**config.mk**
```make
export PLATFORM = asap7
export DESIGN_NAME = fetch_unit
export DESIGN_NICKNAME = d
export VERILOG_FILES = /design/src/rtl/fetch_pkg.sv /design/src/rtl/pc_reg.sv /design/src/rtl/fetch_unit.sv
export SDC_FILE = /design/constraint.sdc
export NUM_CORES = 1
export LEC_CHECK = 0
export ABC_AREA = 1
export BUFFER_PORTS_ARGS = -buffer_cell BUFx2_ASAP7_75t_R
export CORE_ASPECT_RATIO = 1.25
export CORE_MARGIN = 0.75
export CORE_UTILIZATION = 25
export CORNER = BC
export CTS_CLUSTER_SIZE = 28
export DETAILED_ROUTE_END_ITERATION = 6
export PLACE_DENSITY = 0.48
export SYNTH_ARGS = -nofsm -noshare
export SYNTH_HDL_FRONTEND = slang
export SYNTH_HIERARCHICAL = 1
export SYNTH_MINIMUM_KEEP_SIZE = 0
export SYNTH_SLANG_ARGS = --single-unit
```
**constraint.sdc**
```tcl
# times in ps, capacitances in fF
create_clock -name clk -period 180 [get_ports clk]
set_clock_uncertainty 5 [all_clocks]
set_input_delay 54 -clock clk [delete_from_list [all_inputs] [get_ports clk]]
set_output_delay 54 -clock clk [all_outputs]
set_load 2 [all_outputs]
```
**src/rtl/fetch_pkg.sv**
```systemverilog
// Shared types and constants for the instruction fetch stage.
package fetch_pkg;

   localparam int unsigned ADDR_W = 8;
   localparam int unsigned DATA_W = 8;

   localparam logic [DATA_W-1:0] HALT_OPCODE_DEF  = 8'h7F;
   localparam logic [ADDR_W-1:0] RESET_VECTOR_DEF = 8'h00;

   // Fetch FSM state encoding.
   typedef logic [1:0] state_t;
   localparam state_t S_OP   = 2'd0;
   localparam state_t S_IMM  = 2'd1;
   localparam state_t S_HOLD = 2'd2;
   localparam state_t S_HALT = 2'd3;

   // Opcodes with the MSB set carry one immediate byte.
   function automatic logic is_two_byte(input logic [DATA_W-1:0] opcode);
      return opcode[DATA_W-1];
   endfunction

endpackage

```
**src/rtl/pc_reg.sv**
```systemverilog
// Program counter: load has priority over increment, otherwise hold.
module pc_reg
   import fetch_pkg::*;
#(
   parameter logic [ADDR_W-1:0] RESET_VECTOR = RESET_VECTOR_DEF
) (
   input  logic              clk,
   input  logic              rst_n,
   input  logic              load,
   input  logic [ADDR_W-1:0] load_addr,
   input  logic              inc,
   output logic [ADDR_W-1:0] pc
);

   // PC update; increment wraps naturally at 8 bits.
   always_ff @(posedge clk or negedge rst_n) begin
      if (!rst_n) begin
         pc <= RESET_VECTOR;
      end else if (load) begin
         pc <= load_addr;
      end else if (inc) begin
         pc <= pc + 1'b1;
      end
   end

endmodule

```
**src/rtl/fetch_unit.sv**
```systemverilog
// Instruction fetch stage: owns the PC, assembles 1/2-byte instructions
// from the combinational ROM and hands them to the decoder via valid/ready.
// Optional instruction counter output enabled by defining FETCH_PERF_EN.
module fetch_unit
   import fetch_pkg::*;
#(
   parameter logic [ADDR_W-1:0] RESET_VECTOR = RESET_VECTOR_DEF,
   parameter logic [DATA_W-1:0] HALT_OPCODE  = HALT_OPCODE_DEF
) (
   input  logic              clk,
   input  logic              rst_n,
   output logic [ADDR_W-1:0] rom_addr,
   input  logic [DATA_W-1:0] rom_data,
   input  logic              jmp_valid,
   input  logic [ADDR_W-1:0] jmp_addr,
   output logic              out_valid,
   input  logic              out_ready,
   output logic [DATA_W-1:0] out_opcode,
   output logic [DATA_W-1:0] out_imm,
   output logic [ADDR_W-1:0] out_pc,
   output logic              halted
`ifdef FETCH_PERF_EN
   ,
   output logic [15:0]       instr_count
`endif
);

   state_t            state_q, state_d;
   logic [DATA_W-1:0] opcode_q;
   logic [DATA_W-1:0] imm_q;
   logic [ADDR_W-1:0] out_pc_q;
   logic [ADDR_W-1:0] pc;
   logic              handshake;
   logic              pc_inc;

   assign handshake = (state_q == S_HOLD) && out_ready;
   // Bytes are consumed only in the capture states, and never on a redirect.
   assign pc_inc    = !jmp_valid && ((state_q == S_OP) || (state_q == S_IMM));

   pc_reg #(
      .RESET_VECTOR (RESET_VECTOR)
   ) u_pc_reg (
      .clk       (clk),
      .rst_n     (rst_n),
      .load      (jmp_valid),
      .load_addr (jmp_addr),
      .inc       (pc_inc),
      .pc        (pc)
   );

   // Next-state logic; a jump overrides everything, including a completing handshake.
   always_comb begin
      state_d = state_q;
      if (jmp_valid) begin
         state_d = S_OP;
      end else begin
         unique case (state_q)
            S_OP:    state_d = is_two_byte(rom_data) ? S_IMM : S_HOLD;
            S_IMM:   state_d = S_HOLD;
            S_HOLD: begin
               if (handshake) begin
                  state_d = (opcode_q == HALT_OPCODE) ? S_HALT : S_OP;
               end
            end
            S_HALT:  state_d = S_HALT;
            default: state_d = S_OP;
         endcase
      end
   end

   // State register.
   always_ff @(posedge clk or negedge rst_n) begin
      if (!rst_n) begin
         state_q <= S_OP;
      end else begin
         state_q <= state_d;
      end
   end

   // Instruction capture; the registers only change while out_valid is low.
   always_ff @(posedge clk or negedge rst_n) begin
      if (!rst_n) begin
         opcode_q <= '0;
         imm_q    <= '0;
         out_pc_q <= '0;
      end else if (!jmp_valid) begin
         if (state_q == S_OP) begin
            opcode_q <= rom_data;
            imm_q    <= '0;
            out_pc_q <= pc;
         end else if (state_q == S_IMM) begin
            imm_q <= rom_data;
         end
      end
   end

   assign rom_addr   = pc;
   assign out_valid  = (state_q == S_HOLD);
   assign halted     = (state_q == S_HALT);
   assign out_opcode = opcode_q;
   assign out_imm    = imm_q;
   assign out_pc     = out_pc_q;

`ifdef FETCH_PERF_EN
   logic [15:0] instr_count_q;

   // Saturating count of delivered instructions; jumps do not affect it.
   always_ff @(posedge clk or negedge rst_n) begin
      if (!rst_n) begin
         instr_count_q <= '0;
      end else if (handshake && (instr_count_q != 16'hFFFF)) begin
         instr_count_q <= instr_count_q + 16'd1;
      end
   end

   assign instr_count = instr_count_q;
`endif

endmodule

```
== Yosys cells after proc, flatten, opt, wreduce, memory -nomap -nowiden ==
Index checks and enable logic that the tools add are counted.

* Shifts and indexed selects: 0
* Order comparisons: 0
* Add/subtract/negate cells: 1
* Reduce and logical (&&, ||, !) cells: 9
* Divide/modulo/power cells: 0
* Bitwise operators: 1
* Muxes and demuxes: 9
* Multipliers: 0
* Equal/unequal tests: 5

{| class="wikitable"
|+ Operators with widths
! cell !! number
|-
| $mux W8 || 4
|-
| $add A8 B1 Y8 const B || 1
|-
| $eq A8 B7 Y1 const B || 1
|-
| $mux W2 || 4
|-
| $pmux W2 S4 || 1
|-
| $eq A2 B2 Y1 const B || 2
|-
| $reduce_and A2 Y1 || 2
|-
| $reduce_bool A2 Y1 || 2
|-
| $ne A3 B2 Y1 const B || 1
|-
| $eq A2 B1 Y1 const B || 1
|-
| $logic_and A1 B1 Y1 || 2
|-
| $logic_not A2 Y1 || 1
|-
| $logic_not A1 Y1 || 1
|-
| $logic_or A1 B1 Y1 || 1
|-
| $not A1 Y1 || 1
|}

* Bits in latches: 0
* Memory bits (writable): 0
* Memories kept: 0
* Output and inout bits: 34
* Word-level logic and storage cells: 30
* Register bits after elaboration: 34
* ROM bits: 0
* Bits of input ports: 20

== Longest topological paths before layout ==
Gate-level depths: netlist of the first run.

* Depth after elaboration: 5
* Mapped depth: 6
* Mapped depth without buffers: 6

== By module ==
The synthesis of the first run kept the hierarchy.

{| class="wikitable"
|+ By module, submodules not included
! module !! area each (um^2) !! seq. area each (um^2) !! cells each !! times used
|-
| fetch_unit || 18.094 || 9.856 || 127 || 1
|-
| pc_reg || 8.384 || 3.033 || 59 || 1
|}

== Worst setup path before layout of the first run ==
OpenSTA, ideal clock, no wires.

* Kind: register to register
* From: register state_q[1]
* To: register u_pc_reg.pc[4]
* Setup slack: 2.7 ps
* Required time: 160.4 ps
* Arrival: 157.7 ps
* Setup time: 14.6 ps
* Buffers on the path: 0
* Clock period less this slack: 177.3 ps
* Cell stages (with the launch flop): 6
* Cell sequence: DFFASRHQNx1 > NAND2x1 > INVx2 > NOR2x2 > AO22x1 > AO21x2

* Word-level cells in the longest chain between the ends: 4
* Elaborated cells on any way between the ends: 5
* Those cells by class: eq/ne: 1; reduce/logical: 4

{| class="wikitable"
|+ Ends and longest elaborated chain
! item !! line !! text
|-
| start: declaration || fetch_unit.sv:28 || <nowiki>state_t state_q, state_d;</nowiki>
|-
| start signal: assignment || fetch_unit.sv:76 || <nowiki>state_q <= state_d;</nowiki>
|-
| $eq A2 B1 Y1 / $logic_not A2 Y1 (equally long branches) || fetch_unit.sv:38 || <nowiki>assign pc_inc = !jmp_valid && ((state_q == S_OP) || (state_q == S_IMM));</nowiki>
|-
| $logic_or A1 B1 Y1 (*) || fetch_unit.sv:38 ||
|-
| $logic_and A1 B1 Y1 (*) || fetch_unit.sv:38 ||
|-
| net pc_inc || fetch_unit.sv:34 || <nowiki>logic pc_inc;</nowiki>
|-
| $reduce_bool A2 Y1 (no source line) (*) || n/a ||
|-
| end signal: assignment || pc_reg.sv:20 || <nowiki>pc <= load_addr;</nowiki>
|-
| end signal: assignment || pc_reg.sv:22 || <nowiki>pc <= pc + 1'b1;</nowiki>
|-
| end: declaration || pc_reg.sv:12 || <nowiki>output logic [ADDR_W-1:0] pc</nowiki>
|}

Mark *: on every way through the listed nets, which the timed path passes. The rest lies on a longest branch.
A chain may end at the register's enable or synchronous reset.

== Final worst setup path of the first run ==
* From: register state_q[0]
* To: output port out_valid

* Word-level cells in the longest chain between the ends: 1

{| class="wikitable"
|+ Ends and longest elaborated chain
! item !! line !! text
|-
| $eq A2 B2 Y1 || fetch_unit.sv:98 || <nowiki>assign out_valid = (state_q == S_HOLD);</nowiki>
|-
| end: declaration || fetch_unit.sv:16 || <nowiki>output logic out_valid,</nowiki>
|}

No other way between the ends.

==> results of run 1 <==
-- cells by family after synthesis --
logic type             after synthesis  synth area share [%]
other                                2                0.3304
AND/OR/NAND/NOR                     44                 16.80
buffers and inverters               45                 9.196
XOR/XNOR                             3                 1.872
AO/OA/AOI/OAI                       58                 23.13
flip-flops                          34                 48.68
-- worst min path at each step --
| stage | cells after the start | to | slack [ps] | startpoint |
|---|---|---|---|---|
| detailed placement | 2 | out_pc[2] | 43 | out_pc[2] |
| global placement | 2 | out_pc[3] | 43 | out_pc[3] |
| CTS | 3 | u_pc_reg/pc[6] | 17 | jmp_addr[6] |
| floorplan | 0 | out_imm[0] | 32 | rst_n |
| global route | 3 | u_pc_reg/pc[6] | 17 | jmp_addr[6] |
| finish | 3 | u_pc_reg/pc[6] | 18 | jmp_addr[6] |
-- layout make-up --
class | instances | area, um^2
sequential | 34 | 12.89
inverter | 41 | 1.983
timing repair buffer | 91 | 7.465
fill | 591 | 65.95
clock buffer | 5 | 0.5103
tie | 34 | 1.487
clock inverter | 3 | 0.2479
multi-input combinational | 105 | 11.12
tap | 84 | 2.449
-- tightest hold or removal path: stages --
cell and delay [ps]:
BUFx2 11, AOI22x1 8, OAI21x1 5
-- through the flow --
stage	cell area (um^2)	instances
5_1_grt	38.16	397
3_5_place_dp	34.80	362
3_3_place_gp	34.80	362
4_1_cts	37.03	386
6_report	38.16	397
2_1_floorplan	27.88	218
-- cell usage in the layout (no fill, tap or decap), types with 6 or more instances in the layout --
cell type and count:
BUFx2 46, AO21x1 14, OAI21x1 6, BUFx3 42
INVx1 31, OA21x2 25, DFFASRHQNx1 34, NAND2x1 22
INVx2 8, TIEHIx1 34, NOR2x1 8
-- power breakdown --
part	internal (mW)	total (mW)	switching, mW	leakage [nW]
registers	0.389	0.447	0.0578	4.05
logic	0.330	0.625	0.295	13.5
clock network	0.0770	0.189	0.112	0.560
-- what timing repair did --
| action | 4_1_cts | 5_1_grt |
|---|---|---|
| endpoints found under the setup margin | 14 | 12 |
| resized for setup | 5 | 8 |
| setup buffers | 16 | 11 |
| hold buffers | 0 | 0 |
| pin swaps | 0 | 1 |
-- Yosys cell counts, drive strengths merged (3+ instances only) --
cell,number
DFFASRHQN,34
AOI21,3
INV,41
NOR2,11
AO21,16
AND2,4
XOR2,3
OAI21,6
AO22,5
NAND2,25
BUF,4
OA21,25
-- metal layers --
| metal | up-vias | GRT usage (%) | share of wire [%] |
|---|---|---|---|
| M3 | 87 | 11.41 | 50 |
| M2 | 1061 | 11.44 | 40 |
| M4 | 29 | 2.047 | 6.2 |
| M7 | - | 0 | 0 |
| M1 | 797 | - | - |
| M6 | 0 | 0 | 0 |
| M5 | 0 | 1.856 | 3.8 |
==> results.tsv, run 1 <==
metric	value	unit
Levels on crit path	3	
asr flop ratio synth	100.0	%
starting DRC count in detailed routing	42	
clock latency on the worst-skew pair	42	ps
setup total negative slack	-15.27	ps
top post-synthesis cells by area	DFFASRHQNx1 49%, OA21x2 9.6%, NAND2x1 7.3%	
reg-to-reg startpoint	state_q[1]	
CP Class	reg -> out	
Arr. time, crit path	129	ps
die height	13.01	um
run status	complete, but fails checks	
Mapped Cells	186	
final hold vios	0	
Final Power	1.261	mW
Final GP Congestion	0.5075	
Buf+Inv Stages, Crit Path	2	
slew margin rel.	65.05	%
Inserted Diodes	0	
Syn Area/Cell	0.1423	um^2
Crit. Startpoint	state_q[0]	
fmax	5329	MHz
Final WS setup	-7.668	ps
Slew @ Worst Pin	111.8	ps
Critical R2R Capture	out_pc[1]	
crit path max fanout	3	
final design utilization	36.65	%
flop and latch count out of synthesis	34	
library cells used by synthesis	27	
CTS Sinks	34	
CP peak stage delay	47	ps
Clk pin slew, worst setup/hold paths	17	ps
Routed Antenna Nets	0	
Ys Warns	33	
WL M3	291	um
vias in the first global route	1974	
starting density of the core	25.43	%
first-pass GRT wire length	939	um
final setup fails	2	
Max VDD drop	0.007188	V
share of the synthesized area in the top cell type	48.68	%
Via density	4.972	
root buffer cell	BUFx4	
port buffer count	53	
RSZ-0062 raised after global routing	yes	
wire per inst	1.469	um
Min-Delay Path Class	in -> reg	
H-tree levels	2	
Core Box Area	104.1	um^2
M4 wire len	36	um
P_leak	18.07	nW
Initial DRT Pass Iterations	2	
die width	10.70	um
Final min period	187.7	ps
vias	1974	
die outline area	139.2	um^2
DRC violations left	0	
# nets final	332	
# IOs	54	
TritonCTS clock tree	built	
Startpoint Class	flip-flop	
synthesis-to-layout area growth	44.11	%
Post-synth top flop	DFFASRHQNx1	
GRT Util Overall	5.497	%
M2 wire length	232	um
total CTS buffers	5	
Hold Slack	17.99	ps
fraction of layout cells with a size suffix above 1	47.60	%
CTS Buffer Depth	2	
Tcrit/Tclk final	104.3	%
# rows	42	
largest net degree at the start of global routing	35	
Setup crit end	out_valid	
Worst setup EP type	output port	
DRT Wirelength	583	um
pre-CTS setup slack	7.061	ps
slowest cell on the critical path	DFFASRHQNx1	
R2R depth	6	
fin. max-slew vios	0	
HPWL Detailed	434.3	um
max cap viols	0	
CP Cell Sequence	INVx2 > NOR2x2 > BUFx3	
Overflow after GRT	0	
failing checks	negative setup slack	
register area share after synthesis	48.68	%
CP required	121	ps
top cell family by delay on the critical path	flip-flops	
setup slack, reg-to-reg	10	ps
largest area contributor in the netlist	DFFASRHQNx1	
Post-Synthesis Cell Area	26.48	um^2
PwrDens	33050	nW/um^2
Power figures use the tool's default switching activity.
==> run 2, diff against run 1 <==
- PLACE_DENSITY: 0.48 -> 0.54
==> results.tsv, run 2 (synthesized netlist as in run 1, its figures left out) <==
metric	value	unit
run status	complete, but fails checks	
failing checks	negative setup slack	
PwrDens	33260	nW/um^2
die height	13.01	um
# IOs	54	
DRC violations left	0	
CTS Sinks	34	
most frequent cells in the layout	46 x BUFx2, 41 x BUFx3, 34 x DFFASRHQNx1, 34 x TIEHIx1, 29 x INVx1	
die outline area	139.2	um^2
setup slack, reg-to-reg	11	ps
Critical R2R Capture	out_pc[4]	
largest net degree at the start of global routing	35	
Slew @ Worst Pin	116.4	ps
final setup fails	2	
Routed Antenna Nets	0	
CTS Buffer Depth	2	
final design utilization	36.54	%
first-pass GRT wire length	918	um
Final WS setup	-7.493	ps
CP required	121	ps
R2R depth	7	
CP Class	reg -> out	
synthesis-to-layout area growth	43.67	%
die width	10.70	um
Arr. time, crit path	128	ps
RSZ-0062 raised after global routing	yes	
GRT Util Overall	5.320	%
Startpoint Class	flip-flop	
port buffer count	53	
starting density of the core	25.43	%
TritonCTS clock tree	built	
Max VDD drop	0.007012	V
Hold Startpoint	jmp_addr[6]	
commonest non-fill, non-tap cell in the layout	BUFx2	
fmax	5334	MHz
vias in the first global route	1950	
Hold Path Sink	u_pc_reg/pc[6]	
Inserted Diodes	0	
Final GP Congestion	0.5014	
reg-to-reg startpoint	state_q[0]	
slew margin rel.	63.62	%
design area	38.04	um^2
setup total negative slack	-14.35	ps
# nets final	331	
# rows	42	
max cap viols	0	
DRT Wirelength	579	um
DP Area	34.45	um^2
H-tree levels	2	
fraction of layout cells with a size suffix above 1	47.76	%
fin. max-slew vios	0	
Initial DRT Pass Iterations	2	
vias	2013	
total CTS buffers	5	
Worst Hold Path Cells	3	
starting DRC count in detailed routing	36	
HPWL Detailed	424.8	um
Tcrit/Tclk final	104.2	%
wire per inst	1.462	um
Final Power	1.265	mW
root buffer cell	BUFx4	
clock latency on the worst-skew pair	42	ps
Via density	5.083	
Min-Delay Path Class	in -> reg	
Core Box Area	104.1	um^2
final hold vios	0	
crit path max fanout	2	
P_leak	17.95	nW
Final min period	187.5	ps
Worst setup EP type	output port	
hold buffers post-CTS	0	
Overflow after GRT	0	
Clk pin slew, worst setup/hold paths	18	ps
run 2: layout make-up:
class	count	area, um^2
clock buffer	5	0.5103
multi-input combinational	105	11.07
clock inverter	3	0.2479
sequential	34	12.89
fill	573	66.06
tie	34	1.487
inverter	41	2.012
tap	84	2.449
timing repair buffer	90	7.377
run 2: worst max path at each step:
stage	from	to	slack, ps	depth (start not counted)
after detailed placement	jmp_valid	u_pc_reg/pc[5]	5	7
after global routing	state_q[0]	halted	-12	3
after CTS	state_q[0]	halted	-9	3
final	state_q[0]	halted	-7	3
after floorplan	state_q[1]	u_pc_reg/pc[4]	3	5
after global placement	jmp_valid	u_pc_reg/pc[5]	5	7
run 2: stage by stage:
step | hold slack, ps | setup WS [ps] | instances
floorplan | 32.10 | 2.703 | 218
global placement | 43.17 | 5.472 | 358
detailed placement | 43.29 | 4.606 | 358
CTS | 17.85 | -9.373 | 379
global route | 16.92 | -12.07 | 396
finish | 17.89 | -7.493 | 396
run 2: critical path, cell delays in order (launching register included):
cell and delay, ps:
DFFASRHQNx1 47, BUFx3 18, NOR2x1 7, BUFx3 14
run 2: metal layers:
metal | global-route usage, % | vias to the layer above | routed length, um
M2 | 11.08 | 1111 | 233
M4 | 2.077 | 28 | 37
M3 | 10.96 | 78 | 287
M7 | 0 | - | 0
M5 | 1.795 | 0 | 21
M1 | - | 796 | -
M6 | 0 | 0 | 0
run 2: timing repair:
action	4_1_cts	5_1_grt
setup buffers	13	17
pin swaps	1	0
endpoints found under the setup margin	9	17
resized for setup	8	6
run 2: power by group:
group          internal (mW)  leakage, nW  switching [mW]  total, mW
registers              0.389         4.05          0.0557      0.444
clock network         0.0770        0.560           0.112      0.189
logic                  0.334         13.3           0.298      0.632
total                  0.800         17.9           0.465       1.27
